This run uses the IHP SG13G2 PDK with a modified .lib file. The gates' delay, capacitance and power values were changed, so the results differ from those of the original IHP SG13G2. The other PDK files (.lef, .gds, wire RC) are unchanged.

$ cat src/rtl/gray_binarize_bbox_if.sv
// gray_binarize_bbox_if
// Pixel video stream bundle carried between image-processing stages.
//   vsync : frame valid, high for the whole active frame
//   hsync : line valid, high for the active part of a line
//   clken : pixel valid
//   img_y : 8-bit gray pixel
// The master modport drives the stream and the slave modport consumes it.
interface gray_binarize_bbox_if;
    logic       vsync;
    logic       hsync;
    logic       clken;
    logic [7:0] img_y;

    modport master (output vsync, hsync, clken, img_y);
    modport slave  (input  vsync, hsync, clken, img_y);
endinterface

$ cat src/rtl/gray_binarize_bbox.sv
// gray_binarize_bbox
// Thresholds a median-filtered gray stream into a 0x00/0xFF foreground mask,
// and accumulates the per-frame bounding box and foreground pixel count of the
// hand region. The box is published once per frame, one cycle after vsync is
// first sampled low.
// Ports:
//   clk, rst          pixel clock, synchronous active-high reset
//   thresh            binarization threshold (foreground when pixel > thresh)
//   pre               input stream (slave)
//   post              mask stream, 1-cycle latency (master)
//   box_valid         one-cycle pulse when the box outputs are updated
//   box_found         last frame had at least MIN_PIXELS foreground pixels
//   box_xmin/xmax     inclusive column bounds (0 when not found)
//   box_ymin/ymax     inclusive row bounds (0 when not found)
//   box_count         foreground pixels in the last frame
// Optional feature macro BBOX_CENTER_EN: adds box_xc/box_yc, the box centre.
module gray_binarize_bbox #(
    parameter int X_W        = 11,
    parameter int Y_W        = 10,
    parameter int CNT_W      = 19,
    parameter int MIN_PIXELS = 256
) (
    input  logic               clk,
    input  logic               rst,
    input  logic [7:0]         thresh,
    gray_binarize_bbox_if.slave  pre,
    gray_binarize_bbox_if.master post,
    output logic               box_valid,
    output logic               box_found,
    output logic [X_W-1:0]     box_xmin,
    output logic [X_W-1:0]     box_xmax,
    output logic [Y_W-1:0]     box_ymin,
    output logic [Y_W-1:0]     box_ymax,
`ifdef BBOX_CENTER_EN
    output logic [X_W-1:0]     box_xc,
    output logic [Y_W-1:0]     box_yc,
`endif
    output logic [CNT_W-1:0]   box_count
);

    typedef enum logic [1:0] {IDLE, ACCUM, REPORT} state_t;

    state_t             state_q;
    logic               armed_q;

    // Registered copies of the stream; they double as the edge detectors.
    logic               vsync_q, hsync_q, clken_q;
    logic [7:0]         post_y_q;

    logic [X_W-1:0]     x_q, x_d, x_base;
    logic [Y_W-1:0]     y_q, y_d, y_base;
    logic [CNT_W-1:0]   count_q, count_d;
    logic [X_W-1:0]     xmin_q, xmin_d, xmax_q, xmax_d;
    logic [Y_W-1:0]     ymin_q, ymin_d, ymax_q, ymax_d;

    logic               accept, fg, frame_start, frame_end, line_end, start_accum;

    logic               box_valid_q, box_found_q;
    logic [X_W-1:0]     box_xmin_q, box_xmax_q;
    logic [Y_W-1:0]     box_ymin_q, box_ymax_q;
    logic [CNT_W-1:0]   box_count_q;
    logic               found_now;
`ifdef BBOX_CENTER_EN
    logic [X_W:0]       sum_x;
    logic [Y_W:0]       sum_y;
    logic [X_W-1:0]     box_xc_q;
    logic [Y_W-1:0]     box_yc_q;
`endif

    always_comb begin
        accept      = pre.vsync & pre.hsync & pre.clken;
        fg          = pre.img_y > thresh;
        frame_start = pre.vsync & ~vsync_q;
        frame_end   = ~pre.vsync & vsync_q;
        line_end    = ~pre.hsync & hsync_q;
        // A frame start seen before any vsync-low gap (e.g. straight after a
        // mid-frame reset) is a partial frame and must not be accumulated.
        start_accum = frame_start & armed_q;

        // Coordinates of the pixel in this cycle: the counters as they stand
        // after any clear implied by this cycle's edges.
        x_base = (frame_start | line_end) ? '0 : x_q;
        y_base = frame_start ? '0 : y_q;

        x_d = x_base;
        if (accept && (x_base != '1))
            x_d = x_base + 1'b1;

        // x_q != 0 means the line that just ended had at least one pixel.
        y_d = y_base;
        if (!frame_start && line_end && (x_q != '0) && (y_q != '1))
            y_d = y_q + 1'b1;

        if (start_accum) begin
            count_d = '0;
            xmin_d  = '1;
            xmax_d  = '0;
            ymin_d  = '1;
            ymax_d  = '0;
        end else begin
            count_d = count_q;
            xmin_d  = xmin_q;
            xmax_d  = xmax_q;
            ymin_d  = ymin_q;
            ymax_d  = ymax_q;
        end

        if ((start_accum || state_q == ACCUM) && accept && fg) begin
            if (count_d != '1) count_d = count_d + 1'b1;
            if (x_base < xmin_d) xmin_d = x_base;
            if (x_base > xmax_d) xmax_d = x_base;
            if (y_base < ymin_d) ymin_d = y_base;
            if (y_base > ymax_d) ymax_d = y_base;
        end

        found_now = count_q >= CNT_W'(MIN_PIXELS);
`ifdef BBOX_CENTER_EN
        sum_x = {1'b0, xmin_q} + {1'b0, xmax_q};
        sum_y = {1'b0, ymin_q} + {1'b0, ymax_q};
`endif
    end

    // Pixel path and datapath counters.
    always_ff @(posedge clk) begin
        if (rst) begin
            vsync_q  <= 1'b0;
            hsync_q  <= 1'b0;
            clken_q  <= 1'b0;
            post_y_q <= 8'h00;
            x_q      <= '0;
            y_q      <= '0;
            count_q  <= '0;
            xmin_q   <= '1;
            xmax_q   <= '0;
            ymin_q   <= '1;
            ymax_q   <= '0;
        end else begin
            vsync_q  <= pre.vsync;
            hsync_q  <= pre.hsync;
            clken_q  <= pre.clken;
            post_y_q <= (accept && fg) ? 8'hFF : 8'h00;
            x_q      <= x_d;
            y_q      <= y_d;
            count_q  <= count_d;
            xmin_q   <= xmin_d;
            xmax_q   <= xmax_d;
            ymin_q   <= ymin_d;
            ymax_q   <= ymax_d;
        end
    end

    // Frame FSM with registered box outputs. The box is latched on the edge
    // that first samples vsync low, so box_valid is high during REPORT.
    always_ff @(posedge clk) begin
        if (rst) begin
            state_q     <= IDLE;
            armed_q     <= 1'b0;
            box_valid_q <= 1'b0;
            box_found_q <= 1'b0;
            box_count_q <= '0;
            box_xmin_q  <= '0;
            box_xmax_q  <= '0;
            box_ymin_q  <= '0;
            box_ymax_q  <= '0;
`ifdef BBOX_CENTER_EN
            box_xc_q    <= '0;
            box_yc_q    <= '0;
`endif
        end else begin
            box_valid_q <= 1'b0;
            case (state_q)
                IDLE: begin
                    if (!pre.vsync) armed_q <= 1'b1;
                    if (start_accum) state_q <= ACCUM;
                end
                ACCUM: begin
                    if (frame_end) begin
                        state_q     <= REPORT;
                        box_valid_q <= 1'b1;
                        box_found_q <= found_now;
                        box_count_q <= count_q;
                        box_xmin_q  <= found_now ? xmin_q : '0;
                        box_xmax_q  <= found_now ? xmax_q : '0;
                        box_ymin_q  <= found_now ? ymin_q : '0;
                        box_ymax_q  <= found_now ? ymax_q : '0;
`ifdef BBOX_CENTER_EN
                        box_xc_q    <= found_now ? sum_x[X_W:1] : '0;
                        box_yc_q    <= found_now ? sum_y[Y_W:1] : '0;
`endif
                    end
                end
                REPORT: state_q <= start_accum ? ACCUM : IDLE;
                default: state_q <= IDLE;
            endcase
        end
    end

    assign post.vsync = vsync_q;
    assign post.hsync = hsync_q;
    assign post.clken = clken_q;
    assign post.img_y = post_y_q;

    assign box_valid = box_valid_q;
    assign box_found = box_found_q;
    assign box_count = box_count_q;
    assign box_xmin  = box_xmin_q;
    assign box_xmax  = box_xmax_q;
    assign box_ymin  = box_ymin_q;
    assign box_ymax  = box_ymax_q;
`ifdef BBOX_CENTER_EN
    assign box_xc    = box_xc_q;
    assign box_yc    = box_yc_q;
`endif

endmodule

$ cat src/flat_wrapper.sv
// flat-port wrapper written by rule: the top's interface ports become plain ports
module gray_binarize_bbox_flat 
#(
    parameter int X_W        = 11,
    parameter int Y_W        = 10,
    parameter int CNT_W      = 19,
    parameter int MIN_PIXELS = 256
)
  (clk, rst, thresh, box_valid, box_found, box_xmin, box_xmax, box_ymin, box_ymax, box_count, pre_vsync, pre_hsync, pre_clken, pre_img_y, post_vsync, post_hsync, post_clken, post_img_y);
  gray_binarize_bbox_if pre_i ();
  gray_binarize_bbox_if post_i ();
  input  logic clk;
  input  logic rst;
  input  logic [7:0] thresh;
  output logic box_valid;
  output logic box_found;
  output logic [X_W-1:0] box_xmin;
  output logic [X_W-1:0] box_xmax;
  output logic [Y_W-1:0] box_ymin;
  output logic [Y_W-1:0] box_ymax;
  output logic [CNT_W-1:0] box_count;
  input wire logic [$bits(pre_i.vsync)-1:0] pre_vsync;
  input wire logic [$bits(pre_i.hsync)-1:0] pre_hsync;
  input wire logic [$bits(pre_i.clken)-1:0] pre_clken;
  input wire logic [$bits(pre_i.img_y)-1:0] pre_img_y;
  output wire logic [$bits(post_i.vsync)-1:0] post_vsync;
  output wire logic [$bits(post_i.hsync)-1:0] post_hsync;
  output wire logic [$bits(post_i.clken)-1:0] post_clken;
  output wire logic [$bits(post_i.img_y)-1:0] post_img_y;
  assign pre_i.vsync = pre_vsync;
  assign pre_i.hsync = pre_hsync;
  assign pre_i.clken = pre_clken;
  assign pre_i.img_y = pre_img_y;
  assign post_vsync = post_i.vsync;
  assign post_hsync = post_i.hsync;
  assign post_clken = post_i.clken;
  assign post_img_y = post_i.img_y;
  gray_binarize_bbox #(.X_W(X_W), .Y_W(Y_W), .CNT_W(CNT_W), .MIN_PIXELS(MIN_PIXELS)) u_core (.clk(clk), .rst(rst), .thresh(thresh), .pre(pre_i), .post(post_i), .box_valid(box_valid), .box_found(box_found), .box_xmin(box_xmin), .box_xmax(box_xmax), .box_ymin(box_ymin), .box_ymax(box_ymax), .box_count(box_count));
endmodule
$ cat config.mk
export PLATFORM = ihp-sg13g2
export DESIGN_NAME = gray_binarize_bbox_flat
export DESIGN_NICKNAME = d
export VERILOG_FILES = /design/src/rtl/gray_binarize_bbox_if.sv /design/src/rtl/gray_binarize_bbox.sv /design/src/flat_wrapper.sv
export SDC_FILE = /design/constraint.sdc
export NUM_CORES = 1
export LEC_CHECK = 0
export BUFFER_PORTS_ARGS = -buffer_cell sg13g2_buf_2
export CORE_MARGIN = 35
export CORE_UTILIZATION = 60
export DETAILED_ROUTE_END_ITERATION = 16
export HOLD_SLACK_MARGIN = 0.1
export LIB_FILES = /design/modified/sg13g2_stdcell_typ_1p20V_25C.lib
export PLACE_DENSITY = 0.82
export SLEW_MARGIN = 25
export SYNTH_ARGS = -nofsm -noshare
export SYNTH_HDL_FRONTEND = slang
export SYNTH_SLANG_ARGS = --single-unit
$ cat constraint.sdc
create_clock -name clk -period 2.7 [get_ports clk]
set_clock_uncertainty 0.1 [all_clocks]
set_input_delay 0.135 -clock clk [delete_from_list [all_inputs] [get_ports clk]]
set_output_delay 0.135 -clock clk [all_outputs]
set_load 0.02 [all_outputs]
$ cat ihp-sg13g2_excerpts/config.mk
# Excerpt of ihp-sg13g2/config.mk
# A value set with ?= is a default, which the design's own settings replace.
export DONT_USE_CELLS += \
sg13g2_lgcp_1 \
sg13g2_sighold \
sg13g2_slgcp_1 \
sg13g2_dfrbp_2
export IO_PLACER_V ?= Metal2
export IO_PLACER_H ?= Metal3
export MIN_ROUTING_LAYER    ?= Metal2
export MAX_ROUTING_LAYER    ?= Metal5
$ cat ihp-sg13g2_excerpts/tech.lef
# Excerpt of ihp-sg13g2/lef/sg13g2_tech.lef
LAYER Metal1
  TYPE ROUTING ;
  DIRECTION HORIZONTAL ;
  PITCH 0.42 ;
  WIDTH 0.16 ;
END Metal1
LAYER Metal2
  TYPE ROUTING ;
  DIRECTION VERTICAL ;
  PITCH 0.48 ;
  WIDTH 0.20 ;
END Metal2
LAYER Metal3
  TYPE ROUTING ;
  DIRECTION HORIZONTAL ;
  PITCH 0.42 ;
  WIDTH 0.20 ;
END Metal3
LAYER Metal4
  TYPE ROUTING ;
  DIRECTION VERTICAL ;
  PITCH 0.48 ;
  WIDTH 0.20 ;
END Metal4
LAYER Metal5
  TYPE ROUTING ;
  DIRECTION HORIZONTAL ;
  PITCH 0.42 ;
  WIDTH 0.20 ;
END Metal5
# Excerpt of ihp-sg13g2/lef/sg13g2_stdcell.lef
SITE CoreSite
  CLASS CORE ;
  SIZE 0.48 BY 3.78 ;
END CoreSite
$ cat ihp-sg13g2_excerpts/setRC.tcl
# Excerpt of ihp-sg13g2/setRC.tcl
# kohm/um and pF/um, for estimates until the routed wires are extracted.
set_layer_rc -layer Metal2 -resistance 2.53519E-03 -capacitance 1.69121E-04
set_layer_rc -layer Metal3 -resistance 1.54329E-03 -capacitance 1.82832E-04
set_layer_rc -layer Metal4 -resistance 6.31424E-04 -capacitance 1.66454E-04
set_layer_rc -layer Metal5 -resistance 6.84051E-04 -capacitance 8.57431E-05
set_wire_rc -signal -resistance 2.07259E-03 -capacitance 1.73072E-04
set_wire_rc -clock -resistance 2.48603E-03 -capacitance 1.44812E-04
$ cat ihp-sg13g2_excerpts/modified/cells.lib
/* modified .lib: these are not the original PDK's values */
/* Excerpt of the modified library that the flow read. Cells: for some kinds of gate, the type with
   the most total area after synthesis (run 1). It also covers part of the worst setup path after
   layout (run 1). Delay tables are given for some arcs of that path, cut to the rows and columns
   near its slews and loads. Where several tables fit an arc's edges, the slowest sets its delay;
   tables that set no delay on this path are left out. The other tables are samples, cut to their
   first index points. Everything else is left out. */
/* /design/modified/sg13g2_stdcell_typ_1p20V_25C.lib (modified) */
library (sg13g2_stdcell_typ_1p20V_25C) {
  delay_model : table_lookup;
  capacitive_load_unit (1,pf);
  leakage_power_unit : "1pW";
  time_unit : "1ns";
  voltage_unit : "1V";
  input_threshold_pct_fall : 50;
  input_threshold_pct_rise : 50;
  nom_voltage : 1.2;
  output_threshold_pct_fall : 50;
  output_threshold_pct_rise : 50;
  slew_lower_threshold_pct_fall : 20;
  slew_lower_threshold_pct_rise : 20;
  slew_upper_threshold_pct_fall : 80;
  slew_upper_threshold_pct_rise : 80;
  power_lut_template (POWER_7x7ds1) {
    variable_1 : input_transition_time;
    variable_2 : total_output_net_capacitance;
  }
  lu_table_template (TIMING_DELAY_7x7ds1) {
    variable_1 : input_net_transition;
    variable_2 : total_output_net_capacitance;
  }
  power_lut_template (passive_POWER_7x1ds1) {
    variable_1 : input_transition_time;
  }
  cell (sg13g2_a22oi_1) {
    area : 10.8486;
    cell_leakage_power : 249.957;
    pin (Y) {
      direction : "output";
      function : "!((A1*A2)+(B1*B2))";
      timing () {
        related_pin : "B1";
        timing_sense : negative_unate;
        timing_type : combinational;
        when : "(A1 * !A2)";
        cell_rise (TIMING_DELAY_7x7ds1) {
          index_1 ("0.0186, 0.0966, 0.174, 0.3294");
          index_2 ("0.001, 0.0234");
          values ( \
            "0.0610031, 0.202535", \
            "0.0937252, 0.240993", \
            "0.116045, 0.277808", \
            "0.147018, 0.343591" \
          );
        }
      }
      internal_power () {
        related_pin : "B2";
        rise_power (POWER_7x7ds1) {
          index_1 ("0.0186, 0.0966, 0.174");
          index_2 ("0.001, 0.0234");
          values ( \
            "0.00222541, 0.00243555", \
            "0.00199767, 0.00224109", \
            "0.00204274, 0.0022244" \
          );
        }
      }
    }
    pin (A1) {
      direction : "input";
      capacitance : 0.00350708;
    }
    pin (A2) {
      direction : "input";
      capacitance : 0.00349813;
    }
    pin (B1) {
      direction : "input";
      capacitance : 0.00343279;
    }
    pin (B2) {
      direction : "input";
      capacitance : 0.00340739;
    }
  }
  cell (sg13g2_and2_1) {
    area : 9.072;
    cell_leakage_power : 304.118;
    pin (X) {
      direction : "output";
      function : "(A*B)";
    }
    pin (A) {
      direction : "input";
      capacitance : 0.00287309;
    }
    pin (B) {
      direction : "input";
      capacitance : 0.00286582;
    }
  }
  cell (sg13g2_and3_1) {
    area : 12.7008;
    pin (X) {
      direction : "output";
      function : "(A*B*C)";
      timing () {
        related_pin : "B";
        timing_sense : positive_unate;
        timing_type : combinational;
        cell_fall (TIMING_DELAY_7x7ds1) {
          index_1 ("0.0966, 0.174, 0.3294");
          index_2 ("0.001, 0.0234, 0.039");
          values ( \
            "0.148622, 0.233723, 0.284886", \
            "0.183806, 0.271381, 0.322626", \
            "0.234179, 0.32725, 0.378688" \
          );
        }
      }
    }
    pin (A) {
      direction : "input";
      capacitance : 0.00286536;
    }
    pin (B) {
      direction : "input";
      capacitance : 0.00284128;
    }
    pin (C) {
      direction : "input";
      capacitance : 0.0028504;
    }
  }
  cell (sg13g2_buf_1) {
    area : 7.2576;
    cell_leakage_power : 174.301;
    pin (X) {
      direction : "output";
      function : "A";
      timing () {
        related_pin : "A";
        timing_sense : positive_unate;
        timing_type : combinational;
        cell_rise (TIMING_DELAY_7x7ds1) {
          index_1 ("0.0186, 0.0966, 0.174, 0.3294");
          index_2 ("0.0234, 0.039");
          values ( \
            "0.16836, 0.231981", \
            "0.217873, 0.281598", \
            "0.249337, 0.312941", \
            "0.295948, 0.359432" \
          );
        }
      }
    }
    pin (A) {
      direction : "input";
      capacitance : 0.00192388;
    }
  }
  cell (sg13g2_dfrbpq_1) {
    area : 48.9888;
    cell_leakage_power : 1046.56;
    pin (Q) {
      direction : "output";
      function : "IQ";
      timing () {
        related_pin : "CLK";
        timing_sense : non_unate;
        timing_type : rising_edge;
        cell_rise (TIMING_DELAY_7x7ds1) {
          index_1 ("0.0186, 0.0966, 0.174");
          index_2 ("0.0234, 0.039");
          values ( \
            "0.294669, 0.35228", \
            "0.345404, 0.403168", \
            "0.379383, 0.437132" \
          );
        }
      }
    }
    pin (CLK) {
      direction : "input";
      capacitance : 0.00296356;
      internal_power () {
        rise_power (passive_POWER_7x1ds1) {
          index_1 ("0.0186, 0.0966");
          values ( \
            "0.00839557, 0.00810198" \
          );
        }
      }
    }
    pin (D) {
      direction : "input";
      capacitance : 0.00151899;
    }
    pin (RESET_B) {
      direction : "input";
      capacitance : 0.00544273;
    }
    ff (IQ,IQN) {
      clear : "RESET_B'";
      clocked_on : "CLK";
      next_state : "D";
    }
  }
  cell (sg13g2_inv_1) {
    area : 5.4432;
    cell_leakage_power : 103.955;
    pin (Y) {
      direction : "output";
      function : "!(A)";
      timing () {
        related_pin : "A";
        timing_sense : negative_unate;
        timing_type : combinational;
        cell_rise (TIMING_DELAY_7x7ds1) {
          index_1 ("0.0186, 0.0966, 0.174");
          index_2 ("0.001, 0.0234, 0.039");
          values ( \
            "0.0176856, 0.0730113, 0.110198", \
            "0.0342567, 0.109546, 0.148214", \
            "0.042535, 0.138486, 0.181664" \
          );
        }
      }
    }
    pin (A) {
      direction : "input";
      capacitance : 0.00349829;
    }
  }
  cell (sg13g2_mux2_1) {
    area : 18.144;
    cell_leakage_power : 268.51;
    pin (X) {
      direction : "output";
      function : "(!S*A0)+(S*A1)";
      timing () {
        related_pin : "A0";
        timing_sense : positive_unate;
        timing_type : combinational;
        cell_rise (TIMING_DELAY_7x7ds1) {
          index_1 ("0.0186, 0.0966, 0.174");
          index_2 ("0.001, 0.0234");
          values ( \
            "0.101091, 0.191455", \
            "0.146533, 0.237323", \
            "0.177456, 0.269389" \
          );
        }
      }
    }
    pin (A0) {
      direction : "input";
      capacitance : 0.00275274;
    }
    pin (A1) {
      direction : "input";
      capacitance : 0.00285576;
    }
    pin (S) {
      direction : "input";
      capacitance : 0.00499981;
    }
  }
  cell (sg13g2_nand2_1) {
    area : 7.2576;
    cell_leakage_power : 89.3702;
    pin (Y) {
      direction : "output";
      function : "!(A*B)";
      timing () {
        related_pin : "B";
        timing_sense : negative_unate;
        timing_type : combinational;
        cell_fall (TIMING_DELAY_7x7ds1) {
          index_1 ("0.174, 0.3294, 0.6408");
          index_2 ("0.001, 0.0234");
          values ( \
            "0.0828477, 0.219922", \
            "0.103413, 0.277296", \
            "0.130732, 0.36657" \
          );
        }
      }
    }
    pin (A) {
      direction : "input";
      capacitance : 0.00317452;
    }
    pin (B) {
      direction : "input";
      capacitance : 0.00327593;
    }
  }
  cell (sg13g2_nor2_1) {
    area : 7.2576;
    cell_leakage_power : 111.117;
    pin (Y) {
      direction : "output";
      function : "!(A+B)";
      timing () {
        related_pin : "A";
        timing_sense : negative_unate;
        timing_type : combinational;
        cell_rise (TIMING_DELAY_7x7ds1) {
          index_1 ("0.0186, 0.0966, 0.174");
          index_2 ("0.001, 0.0234");
          values ( \
            "0.0369142, 0.152167", \
            "0.0577373, 0.179555", \
            "0.0690518, 0.203452" \
          );
        }
      }
      internal_power () {
        related_pin : "B";
        rise_power (POWER_7x7ds1) {
          index_1 ("0.0186, 0.0966, 0.174");
          index_2 ("0.001, 0.0234, 0.039");
          values ( \
            "0.00176056, 0.00208986, 0.00209184", \
            "0.00169482, 0.00189022, 0.00191822", \
            "0.00181627, 0.00187279, 0.0018878" \
          );
        }
      }
    }
    pin (A) {
      direction : "input";
      capacitance : 0.00261498;
    }
    pin (B) {
      direction : "input";
      capacitance : 0.00251039;
    }
  }
  cell (sg13g2_o21ai_1) {
    area : 9.072;
    cell_leakage_power : 174.763;
    pin (Y) {
      direction : "output";
      function : "!((A1+A2)*B1)";
      timing () {
        related_pin : "A1";
        timing_sense : negative_unate;
        timing_type : combinational;
        cell_rise (TIMING_DELAY_7x7ds1) {
          index_1 ("0.0186, 0.0966");
          index_2 ("0.001, 0.0234, 0.039");
          values ( \
            "0.100931, 0.337677, 0.499786", \
            "0.143976, 0.386608, 0.549145" \
          );
        }
      }
    }
    pin (A1) {
      direction : "input";
      capacitance : 0.00296696;
    }
    pin (A2) {
      direction : "input";
      capacitance : 0.00293973;
    }
    pin (B1) {
      direction : "input";
      capacitance : 0.00282447;
    }
  }
  cell (sg13g2_or2_1) {
    area : 9.072;
    cell_leakage_power : 171.194;
    pin (X) {
      direction : "output";
      function : "(A+B)";
      timing () {
        related_pin : "A";
        timing_sense : positive_unate;
        timing_type : combinational;
        cell_rise (TIMING_DELAY_7x7ds1) {
          index_1 ("0.0186, 0.0966, 0.174");
          index_2 ("0.001, 0.0234");
          values ( \
            "0.071022, 0.15415", \
            "0.117848, 0.201635", \
            "0.148046, 0.232929" \
          );
        }
      }
    }
    pin (A) {
      direction : "input";
      capacitance : 0.00232062;
    }
    pin (B) {
      direction : "input";
      capacitance : 0.00215929;
    }
  }
  cell (sg13g2_tiehi) {
    area : 7.2576;
    cell_leakage_power : 127.165;
    pin (L_HI) {
      direction : "output";
      function : "1";
    }
  }
  cell (sg13g2_xor2_1) {
    area : 14.5152;
    cell_leakage_power : 402.901;
    pin (X) {
      direction : "output";
      function : "(A^B)";
      timing () {
        related_pin : "A";
        timing_sense : non_unate;
        timing_type : combinational;
        cell_rise (TIMING_DELAY_7x7ds1) {
          index_1 ("0.0186, 0.0966");
          index_2 ("0.001, 0.0234");
          values ( \
            "0.060488, 0.196387", \
            "0.0899598, 0.23048" \
          );
        }
      }
    }
    pin (A) {
      direction : "input";
      capacitance : 0.00499838;
    }
    pin (B) {
      direction : "input";
      capacitance : 0.00446798;
    }
  }
}
Results with the modified .lib:
# Use of the excerpt's cells after synthesis (run 1)
# synth_cell_usage
cell	n	total_area_um2
dfrbpq_1	152	7446.3
nor2_1	120	870.9
a22oi_1	67	726.9
nand2_1	96	696.7
o21ai_1	73	662.3
buf_1	90	653.2
mux2_1	32	580.6
and2_1	45	408.2
xor2_1	19	275.8
inv_1	45	244.9
and3_1	18	228.6
or2_1	6	54.4
tiehi	1	7.3
types not in the excerpt (25)	315	3392.9
all cells	1079	16249.0

# Worst setup path after layout (run 1), arc by arc
# Extracted parasitics: loads include the wires, and delays are computed at the effective capacitance, not at the whole load.
# layout_launch
path_kind	register to register
launch_clock_arrival_ns	0.5347
# layout_path_arcs
cell	arc	edge_in_out	input_wire_delay_ns	input_slew_ns	fanout	load_pF	cell_delay_ns	t_out_ns
dfrbpq_1	CLK->Q	rise->rise	0.0000	0.0371	6	0.0307	0.3335	0.8682
nand2b_2	A_N->Y	rise->rise	0.0002	0.1728	4	0.0164	0.1758	1.0442
buf_1	A->X	rise->rise	0.0001	0.0604	7	0.0356	0.2445	1.2887
buf_1	A->X	rise->rise	0.0004	0.2197	6	0.0352	0.3107	1.5998
nand2_1	B->Y	rise->fall	0.0011	0.2188	3	0.0164	0.1901	1.7909
a22oi_1	B1->Y	fall->rise	0.0002	0.1433	1	0.0042	0.1297	1.9209
nand3_1	C->Y	rise->fall	0.0000	0.0989	1	0.0072	0.1373	2.0582
a21o_1	B1->X	fall->fall	0.0001	0.1087	6	0.0272	0.2140	2.2723
buf_1	A->X	fall->fall	0.0005	0.1030	6	0.0308	0.2342	2.5070
and3_1	B->X	fall->fall	0.0004	0.1482	1	0.0034	0.1813	2.6887
o21ai_1	A1->Y	fall->rise	0.0000	0.0378	1	0.0038	0.1411	2.8298
# layout_path_end
arrival_ns	2.8298
required_ns	2.9417
setup_slack_ns	0.1119

Results with the modified .lib:
==> out/qor.yml, run 1 <==
status: "finished, violations left"
violations: "max-fanout violations"
hold_viol: 0
initial_utilization: 0.624
slew_headroom: 0.797
taps: 0
slew_violations: 0
pin_count: 95
firstDrtPassIters: 5
vdd_drop_max_uv: 4870
grt_pass1_vias: 8178
synth.avg_cell_area_um2: 15.1
area_growth_pct: 21.0
clockBufferDepth: 3
yosys.area.top_type: "dfrbpq_1"
fmax_mhz: 386
p_seq_frac: 0.557
globalRoutemetal2Util: 0.224
clk_latency_ns: 0.55
p_per_area_nw_per_um2: 209
cts_buffers: 49
tightest_slew_ns: 0.510
setup_violations: 0
power.clock.fraction: 0.402
synth_cell_types: 38
die_w_um: 235
cts_num_sinks: 152
p_int_mw: 3.24
dp_hpwl_um: 27600
fp.dieArea_um2: 55000
switchingPower_mw: 0.881
grt_pass1_wl_um: 54900
wire_per_inst_um: 25.9
grt_usage: 0.0842
grt_max_degree: 17
synth-seq-cells: 152
cp-end-kind: "flop"
layout-drive-gt1-share: 0.129
setup_tns_ns: 0
start_kind: "flop"
rsz0062_at_grt: "no"
drc: 0
cp.required_ns: 2.94
synth_top_area_frac: 0.458
cap_violations: 0
crit_path_cell_trace: "nand2b_2, buf_1, buf_1, nand2_1, a22oi_1, nand3_1, a21o_1, buf_1, and3_1, o21ai_1"
synthFlopType: "dfrbpq_1"
diodes: 0
syn_area_um2: 16300
syn-instance-count: 1079
cp_slowest_cell: "dfrbpq_1"
core_area_um2: 26100
via_per_inst: 6.05
ys_seq_area_frac: 0.458
critPathKind: "flop to flop"
cpPeakStageDelay_ns: 0.33
p_total_mw: 4.12
fp.dieH_um: 235
p_leak_nw: 1020
grt_overflow_total: 0
num-fill-cells: 1161
drv_fanout: 1
routed_wl_um: 35600
vias: 8325
fin_crit_sh: 0.959
crit_top_cell: "buf_1"
htreeDepth: 5
dr.first_iter.drc_count: 482
netSwitchingFraction: 0.214
whs_ns: 0.259
portBuffers: 94
final_util: 0.754
rows: 42
grtUsagemetal4: 0.000933
busiest_layer: "Metal2"
hp-class: "input pin to flop"
cts_root_buf: "buf_8"
combPwrFrac: 0.041
grt_use_metal3: 0.122
crit_arrival_ns: 2.83
antenna_found_initial: 0
synth.area.top_cells: "dfrbpq_1, nor2_1, a22oi_1, nand2_1, o21ai_1"
period_minus_slack_ns: 2.59
nets: 1390
cts.reportedPaths.clkPinSlew_ns: 0.04
yosys_warnings: 1
path_max_fanout: 7
gp_congestion: 0.485
cts_tree: "built"
ant_nets: 0
==> kinds of logic (layout without fill, tap and decap cells) <==
kind of cell | count (synthesis) | after routing | share of synthesized area
and+or+nand+nor | 454 | 454 | 0.242
AOI/OAI and AO/OA | 241 | 241 | 0.155
buffers and inverters | 174 | 319 | 0.0864
DFF | 152 | 152 | 0.458
muxes | 32 | 32 | 0.0357
xor gates and xnor gates | 25 | 25 | 0.0223
other | 1 | 152 | 0.000447
==> Yosys cell counts (7+ instances only) <==
cell type	n
nor3_1	31
nand4_1	19
buf_1	90
inv_1	45
nor2_1	120
a21o_1	11
nand2b_1	35
nor4_1	8
a21oi_1	59
o21ai_1	73
nand2_1	96
dfrbpq_1	152
and3_1	18
and2_1	45
nor2b_1	18
a22oi_1	67
a221oi_1	30
xor2_1	19
nand3_1	38
mux2_1	32
buf_4	7
buf_2	26
==> metal layers <==
metal   routed length [um]  up-vias  share of wire
Metal1                   -     4267              -
Metal2               19500     3737           0.55
Metal3               14100      319           0.40
Metal4                1990        2          0.056
Metal5                  20        -        0.00056
==> per-stage QoR <==
| stage | instance area (um2) | worst slack, ns | cells |
|---|---|---|---|
| after floorplan | 17300 | 0.338 | 1230 |
| after global placement | 17900 | 0.217 | 1310 |
| after detailed placement | 17900 | 0.124 | 1310 |
| after CTS | 19600 | 0.0934 | 1374 |
| after global routing | 19700 | 0.00153 | 1375 |
| final | 19700 | 0.112 | 1375 |
==> flip-flops by register name, indices dropped and copies added, names as in the netlist, 2 cells and up <==
name / count
u_core.ymin_q: 10
u_core.box_count: 19
u_core.box_xmax: 11
u_core.count_q: 19
u_core.ymax_q: 10
u_core.x_q: 11
u_core.y_q: 10
u_core.box_ymin: 10
u_core.xmax_q: 11
u_core.box_xmin: 11
u_core.state_q: 2
u_core.box_ymax: 10
u_core.xmin_q: 11
==> what timing repair did <==
action | in CTS | in global routing
resized for setup | 0 | 8
setup buffers | 0 | 1
hold buffers | 7 | 0
endpoints found under the hold margin | 28 | 0
endpoints found under the setup margin | 0 | 33
==> layout make-up <==
class	instances	area [um2]	area share
Multi-Input combinational cell	752	7400	0.376
Timing Repair Buffer	216	1830	0.0933
Tie cell	152	1100	0.0561
Sequential cell	152	7450	0.379
Clock buffer	57	1620	0.0824
Inverter	46	252	0.0128
==> path summary, 6_finish.rpt <==
| path | cells after the start | from | to | slack (ns) |
|---|---|---|---|---|
| worst min register to register | 2 | u_core.box_count[14] | u_core.box_count[14] | 0.29 |
| worst max-delay path | 10 | u_core.post.vsync | u_core.ymin_q[0] | 0.11 |
| worst min-delay path | 6 | thresh[3] | u_core.xmax_q[10] | 0.26 |
| worst max register to register | 10 | u_core.post.vsync | u_core.ymin_q[0] | 0.11 |
==> power by group through the flow <==
stage               Sequential [mW]  Clock (mW)  Combinational (mW)
floorplan                      2.32           0               0.114
global placement               2.32           0               0.155
detailed placement             2.32           0               0.157
CTS                            2.29        1.67               0.162
global route                   2.29        1.77               0.192
finish                         2.29        1.66               0.170
==> cells in the final DEF, fill, tap and decap left out, types with 59 or more instances in the layout <==
cell type  synthesis  routed
a22oi_1           67      67
dfrbpq_1         152     152
buf_2             26     108
nor2_1           120     120
tiehi              1     152
o21ai_1           73      73
a21oi_1           59      59
nand2_1           96      95
buf_1             90     100
==> critical path, delay by kind of cell, from the launching register on <==
family	cells	cell delay, ns
buffers and inverters	3	0.78
AND/OR/NAND/NOR	4	0.69
AO/OA/AOI/OAI	3	0.48
flip-flops	1	0.33
(Power assumes the default switching activity.)
==> run 2, diff against run 1 <==
--- a/config.mk
+++ b/config.mk
@@ -6,12 +6,14 @@
 export NUM_CORES = 1
 export LEC_CHECK = 0
 export BUFFER_PORTS_ARGS = -buffer_cell sg13g2_buf_2
+export CELL_PAD_IN_SITES_DETAIL_PLACEMENT = 0
+export CELL_PAD_IN_SITES_GLOBAL_PLACEMENT = 1
 export CORE_MARGIN = 35
-export CORE_UTILIZATION = 60
+export CORE_UTILIZATION = 47
 export DETAILED_ROUTE_END_ITERATION = 16
 export HOLD_SLACK_MARGIN = 0.1
 export LIB_FILES = /design/modified/sg13g2_stdcell_typ_1p20V_25C.lib
-export PLACE_DENSITY = 0.82
+export PLACE_DENSITY = 0.81
 export SLEW_MARGIN = 25
 export SYNTH_ARGS = -nofsm -noshare
 export SYNTH_HDL_FRONTEND = slang
Results with the modified .lib:
==> run 2 against run 1 <==
Against the previous run: the run still ends with max-fanout violations unresolved; total power grew 0.66%; register-to-register slack gained 0.07 ns; wire length up 1.4%; global-route usage is 1.3 points lower; sequential power about the same; critical path depth increased by 3; critical path type is now input pin to flop; critical endpoint is now u_core.ymax_q[5].
==> out/qor.yml, run 2 (synthesis gave the netlist of run 1 again) <==
rows: 48  # +14%
cp.required_ns: 2.98  # +0.04 ns
holdPathStages: 6  # unchanged
nets: 1394  # +0.29%
drv_fanout: 1  # unchanged
crit_path_cell_trace: "dlygate4sd3_1, buf_2, nor2b_1, buf_4, buf_2, o21ai_1, o21ai_1, o21ai_1, nand2_1, a21o_1, and2_1, buf_2, mux2_1"
htreeDepth: 5  # unchanged
clockBufferDepth: 3  # unchanged
drc: 0  # unchanged
dr.first_iter.drc_count: 424  # -12%
antenna_found_initial: 0  # unchanged
grt_usage: 0.0715  # -0.0127
routed_wl_um: 36100  # +1.4%
period_minus_slack_ns: 2.57  # -0.0220 ns
ant_nets: 0  # unchanged
path_max_fanout: 8  # +1
fp.dieH_um: 256  # +9.1%
initial_utilization: 0.482  # -0.141
cts_num_sinks: 152  # unchanged
placed_cells: 1307  # -0.23%
fin_crit_sh: 0.950  # -0.00817
crit_arrival_ns: 2.85  # +0.02 ns
final_cell_mix: "tiehi, dfrbpq_1, nor2_1"
cts_buffers: 49  # unchanged
reg2regPathDepth: 9  # -1
fp.dieArea_um2: 65500  # +19%
grt_max_degree: 17  # unchanged
p_leak_nw: 1990  # +94%
violations: "max-fanout violations"
cap_violations: 0  # unchanged
firstDrtPassIters: 5  # unchanged
vias: 8125  # -2.4%
setup_violations: 0  # unchanged
hp-class: "input pin to flop"
area_growth_pct: 21.4
diodes: 0  # unchanged
cts_tree: "built"
portBuffers: 94  # unchanged
status: "finished, violations left"
cts.reportedPaths.clkPinSlew_ns: 0.04  # about the same
setup_tns_ns: 0  # unchanged
pin_count: 95  # unchanged
taps: 0  # unchanged
slew_headroom: 0.803  # +0.00605
die_w_um: 256  # +9.1%
layout_commonest_cell: "tiehi"
slew_violations: 0  # unchanged
hold_viol: 0  # unchanged
p_per_area_nw_per_um2: 210  # +0.25%
rsz0062_at_grt: "no"
layout-drive-gt1-share: 0.132  # +0.00325
critPathKind: "input pin to flop"
grt_pass1_wl_um: 55300  # +0.58%
cpPeakStageDelay_ns: 0.53  # +0.20 ns
tightest_slew_ns: 0.495  # -0.0152 ns
core_area_um2: 33700  # +29%
crit_buf_inv: 5  # +2
vdd_drop_max_uv: 14800  # +200%
wire_per_inst_um: 26.2  # +1.1%
path_depth: 13  # +3
grt_pass1_vias: 8022  # -1.9%
via_per_inst: 5.89  # -2.7%
fin_cells: 1379  # +0.29%
cp_slowest_cell: "dlygate4sd3_1"
crit_family: "buffers and inverters"
start_kind: "input pin"
gp_congestion: 0.484  # -0.27%
fmax_mhz: 390  # +0.86%
cts_root_buf: "buf_8"
cp-end-kind: "flop"
dp_hpwl_um: 28400  # +2.9%
grt_overflow_total: 0  # unchanged
clk_latency_ns: 0.54  # about the same
[run 2: power breakdown]
group	internal (mW)	switching (mW)	total, mW
Combinational	0.0372	0.132	0.170
Clock	0.915	0.766	1.68
Sequential	2.28	0.00803	2.29
[run 2: final timing paths]
check | start | endpoint | slack, ns
hold / removal | thresh[3] | u_core.count_q[10] | 0.26
setup reg to reg | u_core.post.vsync | u_core.count_q[2] | 0.18
hold reg to reg | u_core.box_count[15] | u_core.box_count[15] | 0.28
setup / recovery | pre_vsync | u_core.ymax_q[5] | 0.13
[run 2: layout make-up]
class / count / area (um2)
clock buffer: 57 / 1620
timing repair buffer: 220 / 1900
tie: 152 / 1100
fill: 1921 / 14000
sequential: 152 / 7450
inverter: 46 / 252
multi-input combinational: 752 / 7420
[run 2: through the flow]
step                      power [mW]  hold slack (ns)  utilization  setup slack [ns]  area (um2)
after global routing            4.30            0.259        0.586           0.00713       19700
final                           4.14            0.257        0.586             0.134       19700
after global placement          2.48            0.272        0.530             0.119       17900
after CTS                       4.17            0.228        0.582            0.0449       19600
after detailed placement        2.48            0.273        0.530            0.0689       17900
after floorplan                 2.43            0.131            -             0.338       17300
[run 2: timing repair]
action / 4_1_cts / 5_1_grt
endpoints found under the setup margin: 0 / 34
setup buffers: 0 / 7
gates resized for setup: 0 / 17
hold buffers: 8 / 0
hold endpoints to repair: 34 / 0
[run 2: metal layers]
metal   wire [um]  GRT usage  vias up  share of wire
Metal1          -          -     4277              -
Metal2      20000      0.184     3637           0.55
Metal3      14900      0.110      205           0.41
Metal4       1150          0        6          0.032
Metal5         49          0        -         0.0014
[run 2: worst register-to-register path, delay by kind of cell (launching register included)]
family	cells	stage delay, ns
buf+inv	2	0.37
simple gates	6	1.42
compound gates	1	0.11
flops	1	0.30
==> run 3, diff against run 2 <==
--- a/config.mk
+++ b/config.mk
@@ -14,6 +14,7 @@
 export HOLD_SLACK_MARGIN = 0.1
 export LIB_FILES = /design/modified/sg13g2_stdcell_typ_1p20V_25C.lib
 export PLACE_DENSITY = 0.81
+export SETUP_SLACK_MARGIN = 0.2
 export SLEW_MARGIN = 25
 export SYNTH_ARGS = -nofsm -noshare
 export SYNTH_HDL_FRONTEND = slang
Results with the modified .lib:
==> run 3 against run 2 <==
Against the previous run: the flow still finishes with violations (max-fanout violations); final cell count is 1.0% higher; via count is 0.74% higher; combinational power increased by 2%; critical endpoint is now u_core.xmin_q[9]; largest cell class is now multi-input combinational cells.
==> out/qor.yml, run 3 (synthesis gave the netlist of run 1 again) <==
status: "finished, violations left"
violations: "max-fanout violations"
pin_count: 95  # unchanged
drc: 0  # unchanged
routed_wl_um: 36300  # +0.40%
setup_tns_ns: 0  # unchanged
final_cell_mix: "tiehi, dfrbpq_1, nor2_1"
cp-end-kind: "flop"
dp_hpwl_um: 28400  # unchanged
clk_latency_ns: 0.54  # about the same
hp-start: "pre_vsync"
die_w_um: 256  # unchanged
period_minus_slack_ns: 2.40  # -0.164 ns
num-fill-cells: 1911  # -0.52%
cts_root_buf: "buf_8"
p_per_area_nw_per_um2: 208  # -0.92%
hold_viol: 0  # unchanged
reg2reg_from: "u_core.post.vsync"
p_leak_nw: 1960  # -1.2%
rr_endpoint: "u_core.xmin_q[9]"
cts_tree: "built"
wire_per_inst_um: 26.0  # -0.61%
fp.dieArea_um2: 65500  # unchanged
cp.required_ns: 2.96  # -0.02 ns
routedLengthmetal2_um: 19800  # -1.1%
layout_commonest_cell: "tiehi"
holdPathStages: 6  # unchanged
via_per_inst: 5.88  # -0.27%
fin_cells: 1393  # +1.0%
taps: 0  # unchanged
stdcell_area_um2: 19900  # +1.0%
gp_congestion: 0.484  # unchanged
crit_arrival_ns: 2.67  # -0.18 ns
reg2regPathDepth: 11  # +2
diodes: 0  # unchanged
drv_fanout: 1  # unchanged
dr_wl_metal3_um: 15100  # +1.3%
fin_crit_sh: 0.890  # -0.0607
slew_headroom: 0.804  # +0.000966
path_max_fanout: 7  # -1
nets: 1408  # +1.0%
rows: 48  # unchanged
vias: 8185  # +0.74%
tightest_slew_ns: 0.492  # -0.00242 ns
dr.first_iter.drc_count: 468  # +10%
dr_wl_metal4_um: 1350  # +18%
grt_usage: 0.0717  # +0.000232
core_area_um2: 33700  # unchanged
ff2ff_setup_slack_ns: 0.30  # +0.12 ns
cts_num_sinks: 152  # unchanged
grt_pass1_wl_um: 55400  # +0.29%
portBuffers: 94  # unchanged
area_growth_pct: 22.7
placed_cells: 1307  # unchanged
ant_nets: 0  # unchanged
cap_violations: 0  # unchanged
grt_overflow_total: 0  # unchanged
hp-class: "input pin to flop"
fmax_mhz: 416  # +6.8%
fp.dieH_um: 256  # unchanged
firstDrtPassIters: 5  # unchanged
grt_pass1_vias: 8050  # +0.35%
htreeDepth: 5  # unchanged
setup_violations: 0  # unchanged
cts_buffers: 49  # unchanged
vdd_drop_max_uv: 4840  # -67%
placed_area_um2: 17900  # unchanged
layout-drive-gt1-share: 0.144  # +0.0116
clockBufferDepth: 3  # unchanged
grt_max_degree: 17  # unchanged
min_to: "u_core.y_q[9]"
slew_violations: 0  # unchanged
antenna_found_initial: 0  # unchanged
initial_utilization: 0.482  # unchanged
cts.reportedPaths.clkPinSlew_ns: 0.04  # about the same
rsz0062_at_grt: "yes"
start_kind: "flop"
critPathKind: "flop to flop"
run 3: area by class of cell:
class                   instances  area [um2]  area share
repair buffers                234        2060       0.103
clock buffers                  57        1620      0.0813
inverters                      46         252      0.0127
flip-flops and latches        152        7450       0.374
tie cells                     152        1100      0.0553
multi-input cells             752        7450       0.374
run 3: power breakdown:
part | switching [mW] | total [mW] | internal [mW]
combinational | 0.134 | 0.174 | 0.0392
clock | 0.765 | 1.68 | 0.915
sequential | 0.00786 | 2.29 | 2.28
run 3: worst max path at each step:
stage | start | to | slack [ns] | cells past startpoint
2_1_floorplan | u_core.post.vsync | u_core.count_q[13] | 0.34 | 10
3_3_place_gp | pre_vsync | u_core.ymin_q[0] | 0.12 | 12
3_5_place_dp | u_core.post.vsync | u_core.xmax_q[8] | 0.07 | 10
4_1_cts | u_core.post.vsync | u_core.xmax_q[1] | 0.19 | 11
5_1_grt | u_core.post.vsync | u_core.xmax_q[1] | 0.18 | 12
6_report | u_core.post.vsync | u_core.xmin_q[9] | 0.30 | 11
run 3: worst max-delay path, stage by stage (launching register included):
cell and delay [ns]:
dfrbpq_2 0.28, nand3b_1 0.14, buf_1 0.16, buf_4 0.19, nand2_1 0.08, a221oi_1 0.22, and2_2 0.26, a221oi_1 0.10
o21ai_1 0.09, buf_2 0.19, and3_2 0.29, a221oi_1 0.11
run 3: through the flow:
stage / hold slack [ns] / worst slack, ns / utilization / total power [mW]
5_1_grt: 0.247 / 0.180 / 0.591 / 4.30
4_1_cts: 0.139 / 0.189 / 0.586 / 4.17
3_3_place_gp: 0.272 / 0.119 / 0.530 / 2.48
6_report: 0.172 / 0.298 / 0.591 / 4.15
2_1_floorplan: 0.131 / 0.338 / - / 2.43
3_5_place_dp: 0.273 / 0.0689 / 0.530 / 2.48
run 3: what timing repair did:
action	CTS	global route
pin swaps	0	6
gates cloned	0	0
endpoints found under the setup margin	34	50
hold endpoints to repair	34	0
hold buffers	8	0
gates resized for setup	17	23
setup buffers	9	12
run 3: routing by layer:
metal / GRT usage / vias up / part of all wire
Metal4: 0 / 2 / 0.037
Metal2: 0.185 / 3672 / 0.55
Metal3: 0.109 / 203 / 0.42
Metal5: 0 / - / 0.00030
Metal1: - / 4308 / -
